[src/rtl/mmio_uart_tx.sv]
// MMIO peripheral on the core's data port: LED register, TX FIFO and 8N1
// serializer, with readback of status and baud divisor.
module mmio_uart_tx #(
  parameter int FIFO_DEPTH  = 4,
  parameter int DIV_DEFAULT = 234
) (
  input  logic        clk,
  input  logic        rst,
  input  logic        we,
  input  logic [31:0] addr,
  input  logic [31:0] wdata,
  output logic [31:0] rdata,
  output logic [7:0]  led,
  output logic        tx,
  output logic        busy
);

  localparam int AW = $clog2(FIFO_DEPTH);

  typedef enum logic [1:0] {IDLE, START, DATA, STOP} state_t;

  logic          sel;
  logic [1:0]    off;
  logic          wr;
  logic          push;
  logic          pop;
  logic          push_ok;
  logic          full;
  logic          empty;
  logic          ovf;
  logic [7:0]    mem [FIFO_DEPTH];
  logic [AW-1:0] wptr;
  logic [AW-1:0] rptr;
  logic [AW:0]   count;
  logic [15:0]   div;
  logic [15:0]   bdiv;
  logic [15:0]   cnt;
  logic [7:0]    shift;
  logic [2:0]    bidx;
  state_t        state;
  logic          unused;

  assign sel     = addr[7];
  assign off     = addr[1:0];
  assign wr      = we & sel;
  assign push    = wr & (off == 2'd1);
  assign full    = count == (AW+1)'(FIFO_DEPTH);
  assign empty   = count == '0;
  assign push_ok = push & (~full | pop);
  assign unused  = ^{addr[31:8], addr[6:2], wdata[31:16]};

  // Pop happens wherever the serializer loads a new frame.
  assign pop = ~empty & ((state == IDLE) |
                         ((state == STOP) & (cnt == '0)));

  always_ff @(posedge clk) begin
    if (push_ok) mem[wptr] <= wdata[7:0];
  end

  always_ff @(posedge clk) begin
    if (rst) begin
      wptr  <= '0;
      rptr  <= '0;
      count <= '0;
      ovf   <= 1'b0;
    end else begin
      if (push_ok) wptr <= wptr + 1'b1;
      if (pop) rptr <= rptr + 1'b1;
      if (push_ok & ~pop) count <= count + 1'b1;
      else if (~push_ok & pop) count <= count - 1'b1;
      if (push & full & ~pop) ovf <= 1'b1;
      else if (wr & (off == 2'd2) & wdata[3]) ovf <= 1'b0;
    end
  end

  always_ff @(posedge clk) begin
    if (rst) begin
      led <= '0;
      div <= 16'(DIV_DEFAULT);
    end else begin
      if (wr & (off == 2'd0)) led <= wdata[7:0];
      if (wr & (off == 2'd3))
        div <= (wdata[15:0] == '0) ? 16'd1 : wdata[15:0];
    end
  end

  always_ff @(posedge clk) begin
    if (rst) begin
      state <= IDLE;
      tx    <= 1'b1;
      busy  <= 1'b0;
      cnt   <= '0;
      bdiv  <= 16'd1;
      shift <= '0;
      bidx  <= '0;
    end else begin
      unique case (state)
        IDLE: begin
          if (pop) begin
            shift <= mem[rptr];
            bdiv  <= div;
            cnt   <= div - 1'b1;
            state <= START;
            tx    <= 1'b0;
            busy  <= 1'b1;
          end
        end
        START: begin
          if (cnt == '0) begin
            state <= DATA;
            tx    <= shift[0];
            bidx  <= '0;
            cnt   <= bdiv - 1'b1;
          end else begin
            cnt <= cnt - 1'b1;
          end
        end
        DATA: begin
          if (cnt == '0) begin
            cnt <= bdiv - 1'b1;
            if (bidx == 3'd7) begin
              state <= STOP;
              tx    <= 1'b1;
            end else begin
              shift <= shift >> 1;
              tx    <= shift[1];
              bidx  <= bidx + 1'b1;
            end
          end else begin
            cnt <= cnt - 1'b1;
          end
        end
        STOP: begin
          if (cnt != '0) begin
            cnt <= cnt - 1'b1;
          end else if (pop) begin
            shift <= mem[rptr];
            bdiv  <= div;
            cnt   <= div - 1'b1;
            state <= START;
            tx    <= 1'b0;
          end else begin
            state <= IDLE;
            busy  <= 1'b0;
          end
        end
        default: state <= IDLE;
      endcase
    end
  end

  always_comb begin
    rdata = '0;
    if (sel) begin
      unique case (off)
        2'd0: rdata = {24'b0, led};
        2'd1: rdata = '0;
        2'd2: rdata = {28'b0, ovf, busy, empty, full};
        2'd3: rdata = {16'b0, div};
        default: rdata = '0;
      endcase
    end
  end

endmodule

[config.mk]
export PLATFORM = asap7
export DESIGN_NAME = mmio_uart_tx
export DESIGN_NICKNAME = d
export VERILOG_FILES = /design/src/rtl/mmio_uart_tx.sv
export SDC_FILE = /design/constraint.sdc
export NUM_CORES = 1
export LEC_CHECK = 0
export BUFFER_PORTS_ARGS = -buffer_cell BUFx2_ASAP7_75t_R
export CAP_MARGIN = 20
export CORE_MARGIN = 3
export CORE_UTILIZATION = 44
export CORNER = TC
export CTS_BUF_LIST = BUFx8_ASAP7_75t_R BUFx16f_ASAP7_75t_R
export CTS_CLUSTER_SIZE = 24
export DETAILED_ROUTE_END_ITERATION = 7
export PLACE_DENSITY_LB_ADDON = 0.12
export SYNTH_ARGS = -nofsm -noshare
export SYNTH_HDL_FRONTEND = slang
export SYNTH_SLANG_ARGS = --single-unit
[constraint.sdc]
# times in ps, capacitances in fF
create_clock -name clk -period 320 [get_ports clk]
set_input_delay 64 -clock clk [delete_from_list [all_inputs] [get_ports clk]]
set_output_delay 64 -clock clk [all_outputs]
set_load 0.5 [all_outputs]
Word-level counts from Yosys, hierarchy flattened
Memories as Yosys holds them, arrays and structs flattened. A register that Yosys moved wholly into a read port is not among the register bits.
Index checks and enable logic that the tools add are counted.
{"block": "classes", "n_addsub": 8, "multipliers": 0, "n_div": 0, "n_lt_le_gt_ge": 0, "n_eq_ne": 15, "shifts": 0, "muxes": 44, "bitwise": 19, "reduce_logical": 18}
{"operator": "32-bit one-hot mux with 4 select lines", "n": 1}
{"operator": "16-bit two-way mux", "n": 6}
{"operator": "16-bit one-hot mux with 3 select lines", "n": 1}
{"operator": "16-bit by 1-bit subtractor with 16-bit output (second input constant)", "n": 3}
{"operator": "16-bit zero test", "n": 2}
{"operator": "32-bit two-way mux", "n": 1}
{"operator": "8-bit two-way mux", "n": 4}
{"operator": "16-bit one-hot mux with 2 select lines", "n": 1}
{"operator": "8-bit one-hot mux with 3 select lines", "n": 1}
{"operator": "16-bit nonzero test", "n": 1}
{"operator": "3-bit two-way mux", "n": 5}
{"operator": "2-bit two-way mux", "n": 7}
{"operator": "2-bit inequality test (second input constant)", "n": 7}
{"operator": "1-bit AND", "n": 13}
{"operator": "1-bit two-way mux", "n": 13}
{"operator": "4-bit AND reduction", "n": 3}
{"operator": "2-bit == test (second input constant)", "n": 4}
{"operator": "2-bit one-hot mux with 4 select lines", "n": 1}
{"operator": "2-bit nonzero test", "n": 4}
{"operator": "3-bit by 1-bit adder with 3-bit output (second input constant)", "n": 2}
{"operator": "3-bit == test (second input constant)", "n": 2}
{"operator": "3-bit one-hot mux with 2 select lines", "n": 1}
{"operator": "5-bit AND reduction", "n": 1}
{"operator": "2-bit by 1-bit adder with 2-bit output (second input constant)", "n": 2}
{"operator": "12 further kinds", "n": 18}
{"block": "totals", "ff_bits": 79, "latch_bits": 0, "ram_bits": 32, "romBits": 0, "inputBits": 67, "out_inout_bits": 42, "word_cells": 118, "memories": 1}
{"name": "mem", "depth": 4, "word_bits": 8, "read_ports": 1, "rd_clocked_by_memory_dff": 1, "write_ports": 1, "line_no": "31", "text": "logic [7:0] mem [FIFO_DEPTH];"}

Logic depth before layout (Yosys ltp)
Gate-level depths: netlist of run 1.
{"block": "depth", "depth_word": 10, "ltp_mapped": 9, "ltp_nobuf": 6}

Worst setup path after synthesis of run 1
No wires, ideal clock.
{"block": "synth_timing", "kind": "reg2reg", "start": "reg cnt[3]", "end": "mem mem[3][5]", "t_arrival_ps": 311.5, "required_ps": 302.5, "path_slack_ps": -9.0, "path_stages_with_launch": 9, "synth_period_minus_slack_ps": 329.0, "cell_sequence": "DFFHQNx1 AND5x2 AND4x2 OAI21x1 AO211x2 BUFx3 BUFx4f NAND2x1 OA21x2"}
{"block": "synth_via", "elab_chain_len": 8}
{"item": "start: declaration", "line_no": "37", "text": "logic [15:0] cnt;"}
{"item": "start signal: assignment", "line_no": "102", "text": "cnt <= div - 1'b1;"}
{"item": "start signal: assignment", "line_no": "113", "text": "cnt <= bdiv - 1'b1;"}
{"item": "start signal: assignment", "line_no": "115", "text": "cnt <= cnt - 1'b1;"}
{"item": "16-bit zero test", "line_no": "54", "text": "((state == STOP) & (cnt == '0)));"}
{"item": "1-bit AND", "line_no": "54"}
{"item": "1-bit OR", "line_no": "53", "text": "assign pop = ~empty & ((state == IDLE) |"}
{"item": "1-bit AND", "line_no": "53"}
{"item": "1-bit OR", "line_no": "49", "text": "assign push_ok = push & (~full | pop);"}
{"item": "1-bit AND", "line_no": "49"}
{"item": "1-bit two-way mux", "line_no": "57", "text": "if (push_ok) mem[wptr] <= wdata[7:0];"}
{"item": "1-bit two-way mux (implied by the code)", "line_no": "57"}
{"item": "end: declaration", "line_no": "31"}
Every way passes these cells.

Worst setup path after layout of run 1
{"block": "layout_timing", "start": "reg count[0]", "end": "out rdata[0]"}
{"block": "layout_via", "elab_chain_len": 3}
{"item": "start: declaration", "line_no": "34", "text": "logic [AW:0] count;"}
{"item": "start signal: assignment", "line_no": "69", "text": "if (push_ok & ~pop) count <= count + 1'b1;"}
{"item": "start signal: assignment", "line_no": "70", "text": "else if (~push_ok & pop) count <= count - 1'b1;"}
{"item": "3-bit == test", "line_no": "47", "text": "assign full = count == (AW+1)'(FIFO_DEPTH);"}
{"item": "32-bit one-hot mux with 4 select lines", "line_no": "155", "text": "unique case (off)"}
{"item": "32-bit two-way mux", "line_no": "154", "text": "if (sel) begin"}
{"item": "end: declaration", "line_no": "12", "text": "output logic [31:0] rdata,"}
Every way passes these cells. The select of a mux whose other input is x is not followed.

==> results by group, run 1 <==
Synth
  • Area leader, netlist: DFFHQNx1
  • Yosys cell types: 34
  • Asr flop ratio synth: 0%
  • Yosys reg bits: between 100 and 150
  • Area share of the largest cell type after synthesis: between 30% and 40%
  • Most common flop cell mapped by yosys: DFFHQNx1
  • Syn avg cell area: roughly 0.12 um2
  • Synthesized area: around 95 um2
  • Ys Warns: 1
  • Post-Syn Instances: approximately 760
  • Synth area leaders: DFFHQNx1, NAND2x1, OA211x2, OA21x2, XNOR2x2
  • Sequential area share after synthesis: between 30% and 40%

Global routing
  • Number of global-route vias before repair: ~6300
  • Largest net degree at the start of global routing: 33
  • M4 Usage GRT: under 10%
  • Total track usage: 5.96%
  • GRT busiest layer: M2
  • Grt M2 use: approximately 14%
  • GR Util M3: 10.6%
  • Gr ovfl total: 0
  • First-pass GRT wire length: ~3.3 mm

Route
  • Initial DRC Count: about 130
  • DR WL M3: around 970 um
  • DRT antenna net count: 0
  • Wire per inst: around 2.3 um
  • WL final: roughly 2.2 mm
  • DR pass1 iterations: 4
  • DRC Markers: 0
  • Vias: around 7000
  • Vias per cell: 7.18
  • Wire length on M2: slightly above 900 um
  • Routed wl M4: around 280 um

Cells and area
  • Commonest non-fill, non-tap cell in the layout: DFFHQNx1
  • # nets final: between 900 and 1000
  • Fill cells: about 1100
  • ANT cells: 0
  • Most frequent cells in the layout: DFFHQNx1, NAND2x1, BUFx3
  • Final Instance Area: roughly 110 um2
  • Share of cells above drive strength 1: 44.8%
  • Synthesis-to-finish area growth: 19.1%
  • Layout Cells excl Fill: 975

Status
  • Failing checks: setup timing
  • Status: finished with violations

Worst setup path
  • CP Class: register to output pin
  • CP Max Fanout: 3
  • Crit path capture type: output pin
  • Worst EP required: ~260 ps
  • Crit path DAT: ~270 ps
  • Reg2Reg Depth: 8
  • CP startpoint kind: register

Placed design
  • Detailed placement HPWL: about 1.6 mm
  • GP Congestion: approximately 0.59
  • DP Area: approximately 100 um2
  • Place WS: 7.82 ps
  • Post-Place Cells: between 900 and 1000
  • I/O Buffers: 47

STA
  • # setup viols final: 2
  • Final Hold Fails: 0
  • Post-route setup slack: -14.8 ps
  • Slew HR: between 60% and 70%
  • Least-Margin Pin Slew: between 90 and 100 ps
  • Worst Skew: 6.72 ps
  • Peak Freq: around 3000 MHz
  • Final Cycle Share: 105%
  • Clock period minus worst slack: 335 ps
  • RSZ-0062 raised after global routing: true
  • Pins over their slew limit: 0

Min path
  • HP Class: input port to register
  • Hold Path Stages: 2

Floorplan
  • Starting density of the core: about 45%
  • Die Y: approximately 21 um
  • Die W: 20.7 um
  • Placeable Area: ~210 um2
  • Row cnt: 53
  • Die area: 427 um2
  • IO Pins: 109

Clocking
  • Root buf cell: BUFx8
  • H-tree depth: 4
  • CTS buffer count: 17
  • CTS Hold Buffers Added: 0
  • TritonCTS clock tree: done
  • CTS Buffer Depth: 2
  • Clk slew on worst S/H paths: 12 ps
  • Clock latency on the worst-skew pair: ~78 ps
  • TritonCTS Sinks: roughly 110

Power
  • Worst VDD drop: around 0.006 V
  • Pwr dens: between 20000 and 25000 nW/um2
  • Pwr Total: approximately 2400 uW
  • Leak: between 0.1 and 0.15 uW

Flow run
  • MaxCap Viol Count: 0
==> what timing repair did <==
action                                  4_1_cts  5_1_grt
endpoints found under the setup margin        2       18
pin swaps                                     1        1
cloned                                        0        4
gates resized for setup                       2        3
setup buffers                                 4        4
==> layout make-up <==
cell class / instances / area (um2) / share of cell area (%)
multi-input cells: 508 / 54.3 / 48.2
clock buffers: 20 / 5.98 / 5.30
flip-flops and latches: 113 / 33.0 / 29.2
well taps: 106 / 3.09 / 2.74
inverters: 71 / 3.12 / 2.77
repair buffers: 129 / 11.0 / 9.78
clock inverters: 12 / 1.57 / 1.40
tie cells: 16 / 0.700 / 0.621
==> per-layer routing <==
| layer | share of wire, % | up-vias |
|---|---|---|
| M7 | 0 | - |
| M6 | 0 | 0 |
| M5 | 2.3 | 2 |
| M4 | 13 | 56 |
| M3 | 44 | 395 |
| M2 | 41 | 3766 |
| M1 | - | 2782 |
==> final timing paths <==
path | start | to | slack (ps)
worst min register to register | bidx[2]$_SDFFE_PP0P_ | bidx[2]$_SDFFE_PP0P_ | 63
worst max register to register | cnt[13]$_SDFF_PP0_ | mem[1][5]$_DFFE_PP_ | 7
worst min-delay path | wdata[12] | div[12]$_SDFFE_PP0P_ | 20
worst max-delay path | count[0]$_SDFFE_PP0P_ | rdata[0] | -15
==> power breakdown <==
group / switching [uW] / leakage [uW] / internal [uW]
Sequential: 75.2 / 0.0249 / 581
Combinational: 471 / 0.0768 / 575
Clock: 234 / 0.0108 / 414
==> metrics by stage <==
step           util [%]  hold WS [ps]  TNS, ps
3_3_place_gp       49.3          61.5        0
3_5_place_dp       49.3          62.6        0
5_1_grt            53.8          17.0    -44.5
4_1_cts            53.1          18.3    -31.2
2_1_floorplan         -          58.9    -58.6
6_report           53.8          20.2    -24.9
==> critical path, cell delays in order, from the launching register on <==
cell and delay (ps):
DFFHQNx1 52, BUFx3 24, AND2x4 20, AO21x1 21
OA211x2 36, OA21x2 25, BUFx3 17
==> state kept, by name, summed over array words and instances, names as in the netlist, named ones only <==
register / flops
count: 3
div: 16
busy: 1
bidx: 3
wptr: 2
bdiv: 16
cnt: 16
led: 8
rptr: 2
shift: 8
mem: 32
tx: 1
state: 2
ovf: 1
==> cell families after synthesis <==
group	count (synthesis)	synth area share [%]
AO/OA/AOI/OAI	212	25.6
XOR/XNOR	34	5.76
buffers and inverters	139	8.92
flip-flops	113	34.8
other	1	0.0462
AND/OR/NAND/NOR	259	24.9
==> synthesized netlist by cell type (3+ instances only) <==
cell	instances
AO211x2	4
NOR2x1	28
BUFx3	10
INVx1	71
BUFx2	54
DFFHQNx1	113
AOI21x1	14
OR3x1	22
NAND2x1	111
AO22x1	7
AO21x1	21
OAI22x1	5
OA211x2	75
XNOR2x2	30
AND3x1	30
OA21x2	67
XOR2x2	4
OAI21x1	7
AND5x1	12
AO221x1	3
AO32x1	5
AND4x1	10
AND2x2	28
OR2x2	11
Power figures use the tool's default switching activity.
==> run 2: changes to the inputs <==
Settings changed: RECOVER_POWER set to 25.
==> run 2 against run 1 <==
The flow still finishes with violations (setup timing). Final area is essentially flat. Sequential power about the same. Sequential share of layout area is essentially flat. Total power about the same. Worst hold slack worse by 0.054 ps. Global-route usage unchanged. Final cell count did not move. Clock skew about the same. Critical path type unchanged.
==> results by group, run 2 (synthesis results as in run 1) <==
Clocking
  • CTS Buffer Depth: 2
  • Clock latency on the worst-skew pair: between 70 and 80 ps
  • TritonCTS clock tree: done
  • Clk slew on worst S/H paths: 12 ps
  • CTS buffer count: 17
  • H-tree depth: 4
  • TritonCTS Sinks: roughly 110
  • Root buf cell: BUFx8

Power
  • Pwr dens: 20900 nW/um2
  • Sw frac: 33.2%
  • Clock power share: 27.6%
  • Worst VDD drop: about 0.0058 V
  • Pwr Total: 2350 uW
  • Net load switching power: 780 uW
  • Leak: 0.112 uW
  • Internal power: roughly 1600 uW
  • Register share of total power: ~28%
  • Combinational share of power: roughly 45%

Cells and area
  • Fill cells: roughly 1100
  • Share of cells above drive strength 1: between 40% and 50%
  • Largest register by flop count: mem
  • Final Instance Area: around 110 um2
  • Max reg flops: 32
  • Commonest non-fill, non-tap cell in the layout: DFFHQNx1
  • Most frequent cells in the layout: DFFHQNx1, NAND2x1, OA211x2
  • Utilization after layout: between 50% and 60%
  • # nets final: between 900 and 1000
  • ANT cells: 0
  • Synthesis-to-finish area growth: 19.1%

Worst setup path
  • CP Launch Point: count[0]$_SDFFE_PP0P_
  • CP startpoint kind: register
  • CP Class: register to output pin
  • Crit path capture type: output pin
  • Most frequent cell on the critical path: BUFx3
  • Flop2flop setup slack: 7 ps
  • R2R Path Start: cnt[13]$_SDFF_PP0_
  • Crit path largest cell delay: roughly 52 ps
  • Worst EP required: 256 ps
  • Crit path DAT: between 200 and 300 ps
  • CP Max Fanout: 3
  • Slowest cell on crit path: DFFHQNx1
  • Crit path cell chain: BUFx3 -> AND2x4 -> AO21x1 -> OA211x2 -> OA21x2 -> BUFx3

Min path
  • HP Start: wdata[12]
  • HP Class: input port to register

Placed design
  • Place WS: between 7 and 8 ps
  • GP Congestion: about 0.59
  • DP Area: 103 um2
  • I/O Buffers: 47
  • Detailed placement HPWL: 1.63 mm

Floorplan
  • Die Y: 20.7 um
  • Placeable Area: between 200 and 250 um2
  • Die W: between 20 and 25 um
  • Die area: approximately 430 um2
  • Row cnt: between 50 and 60
  • Starting density of the core: a little under half
  • IO Pins: ~110

STA
  • Clock period minus worst slack: about 330 ps
  • Setup tns final: -24.9 ps
  • Slew HR: 69.0%
  • Least-Margin Pin Slew: about 99 ps
  • Final Hold Fails: 0
  • RSZ-0062 raised after global routing: true
  • Pins over their slew limit: 0
  • Post-route setup slack: -14.8 ps
  • Worst Skew: 6.72 ps
  • Final Cycle Share: 105%
  • # setup viols final: 2
  • Peak Freq: 2990 MHz

Status
  • Failing checks: setup timing
  • Status: finished with violations

Route
  • DRT antenna net count: 0
  • Initial DRC Count: around 130
  • Wire per inst: approximately 2.3 um
  • DR pass1 iterations: 4
  • DRC Markers: 0
  • Vias per cell: between 7 and 8
  • WL final: ~2.2 mm
  • Vias: ~7000

Global routing
  • First-pass GRT wire length: roughly 3.3 mm
  • Total track usage: approximately 6.0%
  • Number of global-route vias before repair: between 6000 and 7000
  • Largest net degree at the start of global routing: 33
  • Gr ovfl total: 0

Flow run
  • MaxCap Viol Count: 0
run 2: changes by cell type in the layout (fill, tap and decap cells not counted):
cell / before / now
BUFx3: 76 / 74
BUFx2: 46 / 48
run 2: repair_timing:
item                       CTS  global route
pin swaps                    1             1
gates cloned                 0             4
resized for setup            2             3
setup buffers                4             4
setup endpoints to repair    2            18
hold buffers                 0             0
run 2: metrics by stage:
stage	hold slack [ps]	cells
global route	17.0	975
floorplan	58.9	773
finish	20.2	975
detailed placement	62.6	931
CTS	18.3	967
global placement	61.5	931
run 2: metal layers:
metal / part of all wire [%] / wire length, um / global-route usage, % / vias up
M1: - / - / - / 2782
M2: 41 / 907 / 14.0 / 3770
M3: 44 / 974 / 10.6 / 399
M4: 13 / 279 / 3.21 / 56
M5: 2.3 / 52 / 1.42 / 2
M6: 0 / 0 / 0 / 0
M7: 0 / 0 / 0 / -
run 2: cell type report:
class                      count  area (um2)  share of cell area, %
clock buffer                  20        5.98                   5.30
clock inverter                12        1.57                   1.40
inverter                      71        3.12                   2.77
multi-input combinational    508        54.3                   48.2
sequential                   113        33.0                   29.2
tap                          106        3.09                   2.74
tie                           16       0.700                  0.621
timing repair buffer         129        11.0                   9.75
run 2: final timing paths:
check	to	cells past startpoint
setup reg to reg	mem[1][5]$_DFFE_PP_	8
setup / recovery	rdata[0]	6
hold reg to reg	bidx[2]$_SDFFE_PP0P_	1
hold / removal	div[12]$_SDFFE_PP0P_	2
run 2: power groups by stage:
stage	sequential, uW	clock [uW]	combinational, uW
after floorplan	675	0	804
after global placement	665	0	1010
after detailed placement	666	0	1010
after CTS	654	652	1030
after global routing	663	669	1090
final	656	648	1050
run 2: critical path: cells and delay by family, from the launching register on:
kind | cells | cell delay (ps)
and+or+nand+nor | 1 | 20
buffers and inverters | 2 | 41
DFF | 1 | 52
AOI/OAI and AO/OA | 3 | 82
